==> config.mk <==
export PLATFORM = asap7
export DESIGN_NAME = tlbfill
export DESIGN_NICKNAME = d
export VERILOG_FILES = /design/src/rtl/tlbfill_pkg.sv /design/src/rtl/tlbfill_plru.sv /design/src/rtl/tlbfill.sv
export SDC_FILE = /design/constraint.sdc
export NUM_CORES = 1
export LEC_CHECK = 0
export ABC_AREA = 1
export BUFFER_PORTS_ARGS = -buffer_cell BUFx3_ASAP7_75t_R
export CAP_MARGIN = 10
export CORE_UTILIZATION = 49
export CORNER = TC
export DETAILED_ROUTE_END_ITERATION = 16
export PLACE_DENSITY = 0.83
export SLEW_MARGIN = 0
export SYNTH_ARGS = -nofsm -noshare
export SYNTH_HDL_FRONTEND = slang
export SYNTH_SLANG_ARGS = --single-unit
==> constraint.sdc <==
# times in ps, capacitances in fF
create_clock -name clk -period 853 [get_ports clk]
set_input_delay 127.95 -clock clk [delete_from_list [all_inputs] [get_ports clk]]
set_output_delay 127.95 -clock clk [all_outputs]
set_load 3 [all_outputs]
==> src/rtl/tlbfill_pkg.sv <==
// Shared MMU definitions for the TLB fill path: page-type codes, PTE bit
// positions and the fill controller state encoding.
package tlbfill_pkg;

  localparam logic [1:0] PAGE_KILO = 2'b00;
  localparam logic [1:0] PAGE_MEGA = 2'b01;
  localparam logic [1:0] PAGE_GIGA = 2'b10;
  localparam logic [1:0] PAGE_TERA = 2'b11;

  localparam int PTE_G_BIT    = 5;
  localparam int PTE_N_BIT    = 63;
  localparam int PTE_NAPOT_LO = 10;
  localparam int PTE_NAPOT_HI = 13;
  localparam logic [3:0] PTE_NAPOT_PPN = 4'b1000;

  typedef enum logic {
    FILL_IDLE  = 1'b0,
    FILL_WRITE = 1'b1
  } fill_state_t;

endpackage

==> src/rtl/tlbfill_plru.sv <==
// Tree pseudo-LRU for the TLB: ENTRIES-1 node bits in heap order, each
// pointing away from the most recently touched half of its subtree.
module tlbplru #(
  parameter int ENTRIES = 8,
  localparam int IW = $clog2(ENTRIES)
) (
  input  logic          clk,
  input  logic          reset,
  input  logic          clear,
  input  logic          touch_en,
  input  logic [IW-1:0] touch_idx,
  output logic [IW-1:0] victim_idx
);

  logic [ENTRIES-2:0] tree_q;
  logic [ENTRIES-2:0] tree_d;
  logic [IW-1:0]      touch_node;
  logic [IW-1:0]      walk_node;
  logic               walk_bit;

  // Node at level l on the path to idx is (2^l - 1) + (idx >> (IW - l)).
  always_comb begin
    tree_d     = tree_q;
    touch_node = '0;
    if (touch_en) begin
      for (int l = 0; l < IW; l++) begin
        touch_node = IW'((1 << l) - 1) + IW'(touch_idx >> (IW - l));
        tree_d[touch_node] = ~touch_idx[IW-1-l];
      end
    end
  end

  always_comb begin
    victim_idx = '0;
    walk_node  = '0;
    walk_bit   = 1'b0;
    for (int l = 0; l < IW; l++) begin
      walk_bit = tree_q[walk_node];
      victim_idx[IW-1-l] = walk_bit;
      walk_node = IW'(2 * int'(walk_node) + 1 + int'(walk_bit));
    end
  end

  always_ff @(posedge clk or posedge reset) begin
    if (reset) begin
      tree_q <= '0;
    end else if (clear) begin
      tree_q <= '0;
    end else begin
      tree_q <= tree_d;
    end
  end

endmodule

==> src/rtl/tlbfill.sv <==
// TLB fill/replacement controller: captures walker PTEs, picks a victim line,
// strobes its write enable and sequences flushes. Duplicate-line replacement
// is enabled by defining TLBFILL_DUP_REPLACE_EN.
module tlbfill
  import tlbfill_pkg::*;
#(
  parameter int TLB_ENTRIES = 8,
  parameter int XLEN = 64,
  parameter bit SVNAPOT_SUPPORTED = 1'b1,
  localparam int IW = $clog2(TLB_ENTRIES)
) (
  input  logic                   clk,
  input  logic                   reset,
  input  logic                   FillValid,
  output logic                   FillReady,
  input  logic [XLEN-1:0]        FillPTE,
  input  logic [1:0]             FillPageType,
  input  logic [TLB_ENTRIES-1:0] Matches,
  input  logic                   TLBAccess,
  input  logic                   TLBFlush,
  output logic [TLB_ENTRIES-1:0] WriteEnables,
  output logic [1:0]             PageTypeWriteVal,
  output logic                   PTE_G,
  output logic                   PTE_NAPOT,
  output logic                   LineFlush,
  output logic                   Busy,
  output fill_state_t            fsm_state
);

  fill_state_t            state_q;
  logic [TLB_ENTRIES-1:0] valid_q;
  logic [1:0]             pt_q;
  logic                   g_q;
  logic                   napot_q;

  logic                   pte_napot;
  logic [IW-1:0]          match_idx;
  logic [IW-1:0]          free_idx;
  logic [IW-1:0]          plru_victim;
  logic [IW-1:0]          victim_idx;
  logic                   any_match;
  logic                   all_valid;
  logic                   dup_hit;
  logic                   write_go;
  logic                   access_touch;
  logic                   unused_pte;

  assign unused_pte = ^FillPTE;

  if (XLEN == 64) begin : g_napot64
    assign pte_napot = SVNAPOT_SUPPORTED & FillPTE[PTE_N_BIT] &
                       (FillPTE[PTE_NAPOT_HI:PTE_NAPOT_LO] == PTE_NAPOT_PPN);
  end else begin : g_napot32
    assign pte_napot = 1'b0;
  end

  // Lowest-index priority encoders for matching and free lines.
  always_comb begin
    match_idx = '0;
    free_idx  = '0;
    for (int i = TLB_ENTRIES - 1; i >= 0; i--) begin
      if (Matches[i])  match_idx = IW'(i);
      if (!valid_q[i]) free_idx  = IW'(i);
    end
  end

  assign any_match = |Matches;
  assign all_valid = &valid_q;

`ifdef TLBFILL_DUP_REPLACE_EN
  assign dup_hit = any_match;
`else
  assign dup_hit = 1'b0;
`endif

  assign victim_idx = dup_hit ? match_idx : (!all_valid ? free_idx : plru_victim);

  // Fill handshake: a PTE transfers on any cycle where FillValid and FillReady
  // are both high; FillReady never depends on FillValid.
  assign FillReady    = (state_q == FILL_IDLE) & ~TLBFlush;
  assign write_go     = (state_q == FILL_WRITE) & ~TLBFlush;
  assign access_touch = (state_q == FILL_IDLE) & TLBAccess & any_match & ~TLBFlush;
  assign WriteEnables = write_go ? (TLB_ENTRIES'(1) << victim_idx) : '0;
  assign LineFlush    = TLBFlush;
  assign Busy         = (state_q == FILL_WRITE);
  assign fsm_state    = state_q;

  assign PageTypeWriteVal = pt_q;
  assign PTE_G            = g_q;
  assign PTE_NAPOT        = napot_q;

  tlbplru #(
    .ENTRIES(TLB_ENTRIES)
  ) u_plru (
    .clk       (clk),
    .reset     (reset),
    .clear     (TLBFlush),
    .touch_en  (write_go | access_touch),
    .touch_idx (write_go ? victim_idx : match_idx),
    .victim_idx(plru_victim)
  );

  always_ff @(posedge clk or posedge reset) begin
    if (reset) begin
      state_q <= FILL_IDLE;
      valid_q <= '0;
      pt_q    <= 2'b00;
      g_q     <= 1'b0;
      napot_q <= 1'b0;
    end else if (TLBFlush) begin
      // A fill captured before the flush is dropped, not retried.
      state_q <= FILL_IDLE;
      valid_q <= '0;
    end else begin
      case (state_q)
        FILL_IDLE: begin
          if (FillValid) begin
            pt_q    <= FillPageType;
            g_q     <= FillPTE[PTE_G_BIT];
            napot_q <= pte_napot;
            state_q <= FILL_WRITE;
          end
        end
        FILL_WRITE: begin
          valid_q[victim_idx] <= 1'b1;
          state_q <= FILL_IDLE;
        end
        default: state_q <= FILL_IDLE;
      endcase
    end
  end

endmodule

==> results of run 1 <==
-- where the power goes --
part           internal (mW)  switching, mW  leakage [nW]
clock network        0.00415        0.00905         0.281
registers             0.0199        0.00110          3.04
logic                0.00695         0.0111          16.0
total                 0.0310         0.0212          19.3
-- metrics by stage --
stage | setup slack, ps | util (%)
final | 386 | 63.0
after global routing | 375 | 63.0
after CTS | 387 | 63.0
after detailed placement | 418 | 62.3
after global placement | 419 | 62.3
after floorplan | 451 | -
-- sequential cells by signal, summed over array words and instances (netlist names) --
register          cells
PTE_G                 1
valid_q               8
PTE_NAPOT             1
PageTypeWriteVal      2
u_plru.tree_q         7
Busy                  1
-- layout by cell type, fill, tap and decap left out, types with 2 or more instances in the layout --
master       count
INVx3            2
INVx2            2
BUFx2            3
OAI22x1          2
NOR2x1          19
OR3x1            4
OA21x2           2
BUFx3           36
NAND2x2          3
INVx1           33
TIEHIx1         20
NOR2x2           7
NAND2x1         18
AOI21x1         11
OAI21x1         16
DFFASRHQNx1     20
AND3x1           5
AND2x2           2
AO22x1           2
AO21x1          14
-- final cells by class --
type / instances / area [µm²]
Clock buffer: 3 / 0.219
Clock inverter: 1 / 0.0729
Timing Repair Buffer: 36 / 3.15
Tie cell: 20 / 0.875
Tap cell: 48 / 1.40
Sequential cell: 20 / 7.58
Multi-Input combinational cell: 111 / 11.6
Inverter: 37 / 1.72
Fill cell: 231 / 15.7
-- cells by family (layout without fill, tap and decap cells) --
logic type / after synthesis / count (layout) / synth area share, %
AOI/OAI and AO/OA: 49 / 49 / 25.4
and+or+nand+nor: 62 / 62 / 29.3
DFF: 20 / 20 / 35.6
buffers and inverters: 41 / 77 / 9.51
other: 1 / 20 / 0.205
-- worst max-delay path by stage --
stage	startpoint	end	slack [ps]	depth (start not counted)
after CTS	valid_q[6]	WriteEnables[7]	387	9
after global routing	valid_q[6]	WriteEnables[7]	375	9
after floorplan	TLBFlush	WriteEnables[2]	451	6
after detailed placement	TLBFlush	WriteEnables[2]	418	7
final	valid_q[6]	WriteEnables[7]	386	9
after global placement	TLBFlush	WriteEnables[2]	419	7
-- synthesized netlist by cell type --
library cell	instances	area share (%)
AOI211x1	1	0.82
BUFx3	1	0.41
AOI21x1	11	6.0
NAND3x1	1	0.75
OA21x2	2	0.96
AND2x2	2	0.82
INVx1	33	6.8
OR3x1	4	1.6
AO21x1	14	5.7
NOR2x2	7	4.8
AND2x4	1	0.68
AND5x1	1	0.55
INVx4	1	0.41
NOR2x1	19	7.8
NAND2x2	3	2.1
NOR3x1	1	0.75
AO21x2	1	0.48
DFFASRHQNx1	20	36
OAI21x1	16	8.8
AO22x1	2	1.2
BUFx2	3	1.0
INVx3	1	0.34
NAND2x1	18	7.4
AND3x1	5	2.1
INVx2	2	0.55
OAI22x1	2	1.4
TIEHIx1	1	0.21
-- routing by layer --
metal,track usage [%],up-vias,routed length (µm)
M2,14.7,838,141
M1,-,634,-
M3,12.5,79,188
M4,3.18,22,37
M7,0,-,0
M5,1.67,0,9
M6,0,0,0
-- critical path: stages, from the launching register on --
cell	delay (ps)
DFFASRHQNx1	83
NOR2x2	23
NAND2x2	24
NOR2x2	16
AND2x4	21
NAND2x2	10
OAI21x1	37
INVx4	30
NOR2x1	19
BUFx3	24
==> metrics.cfg, run 1 <==
[outcome]
status=completed

[cts]
h-tree-depth=1
cts_tree=done
post-cts-setup-buffers=0
numCtsBuffers=3
clk_pin_slew_ps=37
insertion_delay_ps=48
cts_resized=0
cts.sink_count=20
cts-root-buf=BUFx2
clockBufferDepth=2
cts_hold_buf=0

[drt]
first_pass_iters=4
routedWlPerCell_um=1.36
antenna_left=0
via_per_inst=5.70
drtIter0Drc=28
drt-total-wl_um=376
drc=0
vias=1573

[min_path]
hold_start=u_plru.tree_q[5]
hp-class=register to register
worstHoldEndpoint=u_plru.tree_q[5]
whs_path_depth=3

[synth]
synth_cells=173
synth-seq-area-share_pct=35.6
synth_warnings=1
syn-mean-instance-area_um2=0.123
synth_cell_types=27
synthesis.area_um2=21.3
ys_ff_latch=20

[floorplan]
fp.coreArea_um2=42.3
initial_core_util_pct=50.3
io_pins=95
dieArea_um2=73.8
chipWidth_um=8.59
die_h_um=8.59
rows=24

[power]
leakage_nw=19.3
ir_drop_mv=0.489
p_per_area_nw_per_um2=1960
p_total_uw=52.2

[timing]
worst-slew-pin-transition_ps=176
fin_crit_sh_pct=54.7
fmax_mhz=2140
final_hold_viol_count=0
rsz0062_at_grt=false
worst_hold_slack_ps=65.5
setup_viol=0
report.final.slew_viol_count=0
skew_ps=4.72
max_slew_margin_pct=45.1
min_period_ps=467
tns_ps=0

[global_routing]
grt_start_max_net_pins=21
grt_pass1_vias=1483
globalRouteOverflowTotal=0
grt_usage_pct=6.58
grt_pass1_wl_um=639

[critical_path]
cp-start-kind=register
r2r_start=valid_q[6]
rrSetupSlack_ps=545
cp-end-kind=output port
critPathRequiredTime_ps=725
r2r_end=u_plru.tree_q[3]
arrival_ps=339
path_class=register to output port
critPathMaxFanout=7
rr_worst_depth=9

[place]
dpl_cell_area_um2=26.4
io_buffers=36
dp_hpwl_um=315
place.gp.congestion=0.510
dpl.cell_count=272

[finish]
layout-drive-gt1-share_pct=26.3
area_growth_pct=25.2
fin_area_um2=26.7
diodes=0
stdcell_count=276
nNetsFinal=308

[flow_run]
maxCapViolations=0

No activity file was read; power rests on OpenSTA's default activity.
==> run 2, diff against run 1 <==
--- a/config.mk
+++ b/config.mk
@@ -8,10 +8,10 @@
 export ABC_AREA = 1
 export BUFFER_PORTS_ARGS = -buffer_cell BUFx3_ASAP7_75t_R
 export CAP_MARGIN = 10
-export CORE_UTILIZATION = 49
+export CORE_UTILIZATION = 46
 export CORNER = TC
 export DETAILED_ROUTE_END_ITERATION = 16
-export PLACE_DENSITY = 0.83
+export PLACE_DENSITY = 0.79
 export SLEW_MARGIN = 0
 export SYNTH_ARGS = -nofsm -noshare
 export SYNTH_HDL_FRONTEND = slang
==> constraint.sdc (replaced) <==
# times in ps, capacitances in fF
create_clock -name clk -period 490 [get_ports clk]
set_input_delay 73.5 -clock clk [delete_from_list [all_inputs] [get_ports clk]]
set_output_delay 73.5 -clock clk [all_outputs]
set_load 3 [all_outputs]
==> metrics.cfg, run 2 (synthesis gave the netlist of run 1 again) <==
[outcome]
status=completed  ; unchanged

[drt]
drt-total-wl_um=379  ; was 376 µm
routedWlPerCell_um=1.37  ; was 1.36 µm
drc=0  ; unchanged
via_per_inst=5.72  ; was 5.70
m2_length_um=141  ; unchanged
wl_m4_um=47  ; was 37 µm
vias=1578  ; was 1573
drtIter0Drc=42  ; was 28
wl_m3_um=178  ; was 188 µm
first_pass_iters=2  ; was 4
antenna_left=0  ; unchanged

[finish]
most-common-layout-cells=36 x BUFx3, 33 x INVx1, 20 x DFFASRHQNx1, 20 x TIEHIx1, 19 x NOR2x1  ; unchanged
largest_reg_flops=8  ; unchanged
nNetsFinal=308  ; unchanged
stdcell_count=276  ; unchanged
layout-drive-gt1-share_pct=26.3  ; unchanged
seq_area_um2=7.58  ; unchanged
fill_cells=237  ; was 231
multi_input_area_um2=11.6  ; unchanged
diodes=0  ; unchanged
final_common_cell=BUFx3  ; unchanged
regMostFlops=valid_q  ; unchanged
area_growth_pct=25.2  ; unchanged

[floorplan]
dieArea_um2=77.5  ; was 73.8 µm²
io_pins=95  ; unchanged
chipWidth_um=8.80  ; was 8.59 µm
rows=24  ; unchanged
die_h_um=8.80  ; was 8.59 µm
initial_core_util_pct=48.7  ; was 50.3%
fp.coreArea_um2=43.7  ; was 42.3 µm²

[timing]
worst-slew-pin-transition_ps=176  ; about the same
rsz0062_at_grt=false  ; unchanged
setup_viol=0  ; unchanged
fin_crit_sh_pct=84.1
tns_ps=0  ; unchanged
final_hold_viol_count=0  ; unchanged
max_slew_margin_pct=44.8  ; was 45.1%
min_period_ps=412
report.final.slew_viol_count=0  ; unchanged
skew_ps=4.04  ; was 4.72 ps
fmax_mhz=2430

[global_routing]
grt_usage_pct=6.55  ; was 6.58%
globalRouteOverflowTotal=0  ; unchanged
grt_pass1_wl_um=654  ; was 639 µm
grt_pass1_vias=1587  ; was 1483
grt_start_max_net_pins=21  ; unchanged

[critical_path]
cp-start-kind=register  ; unchanged
cp-end-kind=output port  ; unchanged
path_class=register to output port  ; unchanged
arrival_ps=339  ; about the same
critPathRequiredTime_ps=417  ; was 725 ps
rrSetupSlack_ps=183  ; was 545 ps
critPathMaxFanout=7  ; unchanged

[cts]
cts_resized=0  ; unchanged
cts_hold_buf=0  ; unchanged
h-tree-depth=1  ; unchanged
cts_tree=done  ; unchanged
post-cts-setup-buffers=0  ; unchanged
clockBufferDepth=2  ; unchanged
cts-root-buf=BUFx2  ; unchanged
cts.sink_count=20  ; unchanged
clk_pin_slew_ps=39  ; was 37 ps
numCtsBuffers=3  ; unchanged
insertion_delay_ps=48  ; about the same

[min_path]
hp-class=input port to register  ; was register to register

[place]
dpl.cell_count=272  ; unchanged
io_buffers=36  ; unchanged
dp_hpwl_um=314  ; was 315 µm
place.gp.congestion=0.528  ; was 0.510

[power]
leakage_nw=19.3  ; unchanged
p_per_area_nw_per_um2=3440  ; was 1960 nW/µm²
ir_drop_mv=0.912  ; was 0.489 mV

[flow_run]
maxCapViolations=0  ; unchanged

-- run 2: path summary, 6_finish.rpt --
path	start	to	depth (start not counted)
setup reg to reg	valid_q[0]	u_plru.tree_q[3]	9
max in group asynchronous	reset	u_plru.tree_q[2]	2
hold reg to reg	u_plru.tree_q[3]	u_plru.tree_q[3]	3
setup / recovery	valid_q[0]	WriteEnables[7]	9
hold / removal	TLBFlush	valid_q[0]	2
min in group asynchronous	reset	valid_q[5]	2
-- run 2: layout make-up --
cell class | count | share of cell area, %
timing repair buffer | 36 | 11.8
multi-input combinational | 111 | 43.7
clock buffer | 3 | 0.820
sequential | 20 | 28.4
inverter | 37 | 6.45
clock inverter | 1 | 0.273
tap | 48 | 5.25
tie | 20 | 3.28
-- run 2: stage by stage --
stage | worst slack, ps | instance area (µm²) | hold slack [ps] | total power, mW | utilization (%)
after detailed placement | 138 | 26.4 | 69.2 | 0.0692 | 60.3
after global placement | 139 | 26.4 | 67.9 | 0.0690 | 60.3
final | 77.7 | 26.7 | 40.7 | 0.0917 | 61.0
after global routing | 62.2 | 26.7 | 39.3 | 0.0952 | 61.0
after CTS | 77.8 | 26.7 | 41.0 | 0.0919 | 61.0
after floorplan | 170 | 22.1 | 64.0 | 0.0604 | -
-- run 2: per-layer routing --
layer	track usage, %	vias up	part of all wire, %
M1	-	634	-
M4	3.49	18	12
M7	0	-	0
M3	12.8	91	47
M6	0	0	0
M5	1.96	0	3.2
M2	13.7	835	37
-- run 2: power breakdown --
group	internal, mW	switching (mW)
Clock	0.00723	0.0165
Combinational	0.0121	0.0192
Sequential	0.0346	0.00200
Total	0.0539	0.0378
-- run 2: critical path, cell delays in order (launching register included) --
cell         delay [ps]
DFFASRHQNx1          83
NOR2x2               26
NAND2x2              21
NOR2x2               16
AND2x4               21
NAND2x2              10
OAI21x1              37
INVx4                31
NOR2x1               18
BUFx3                23
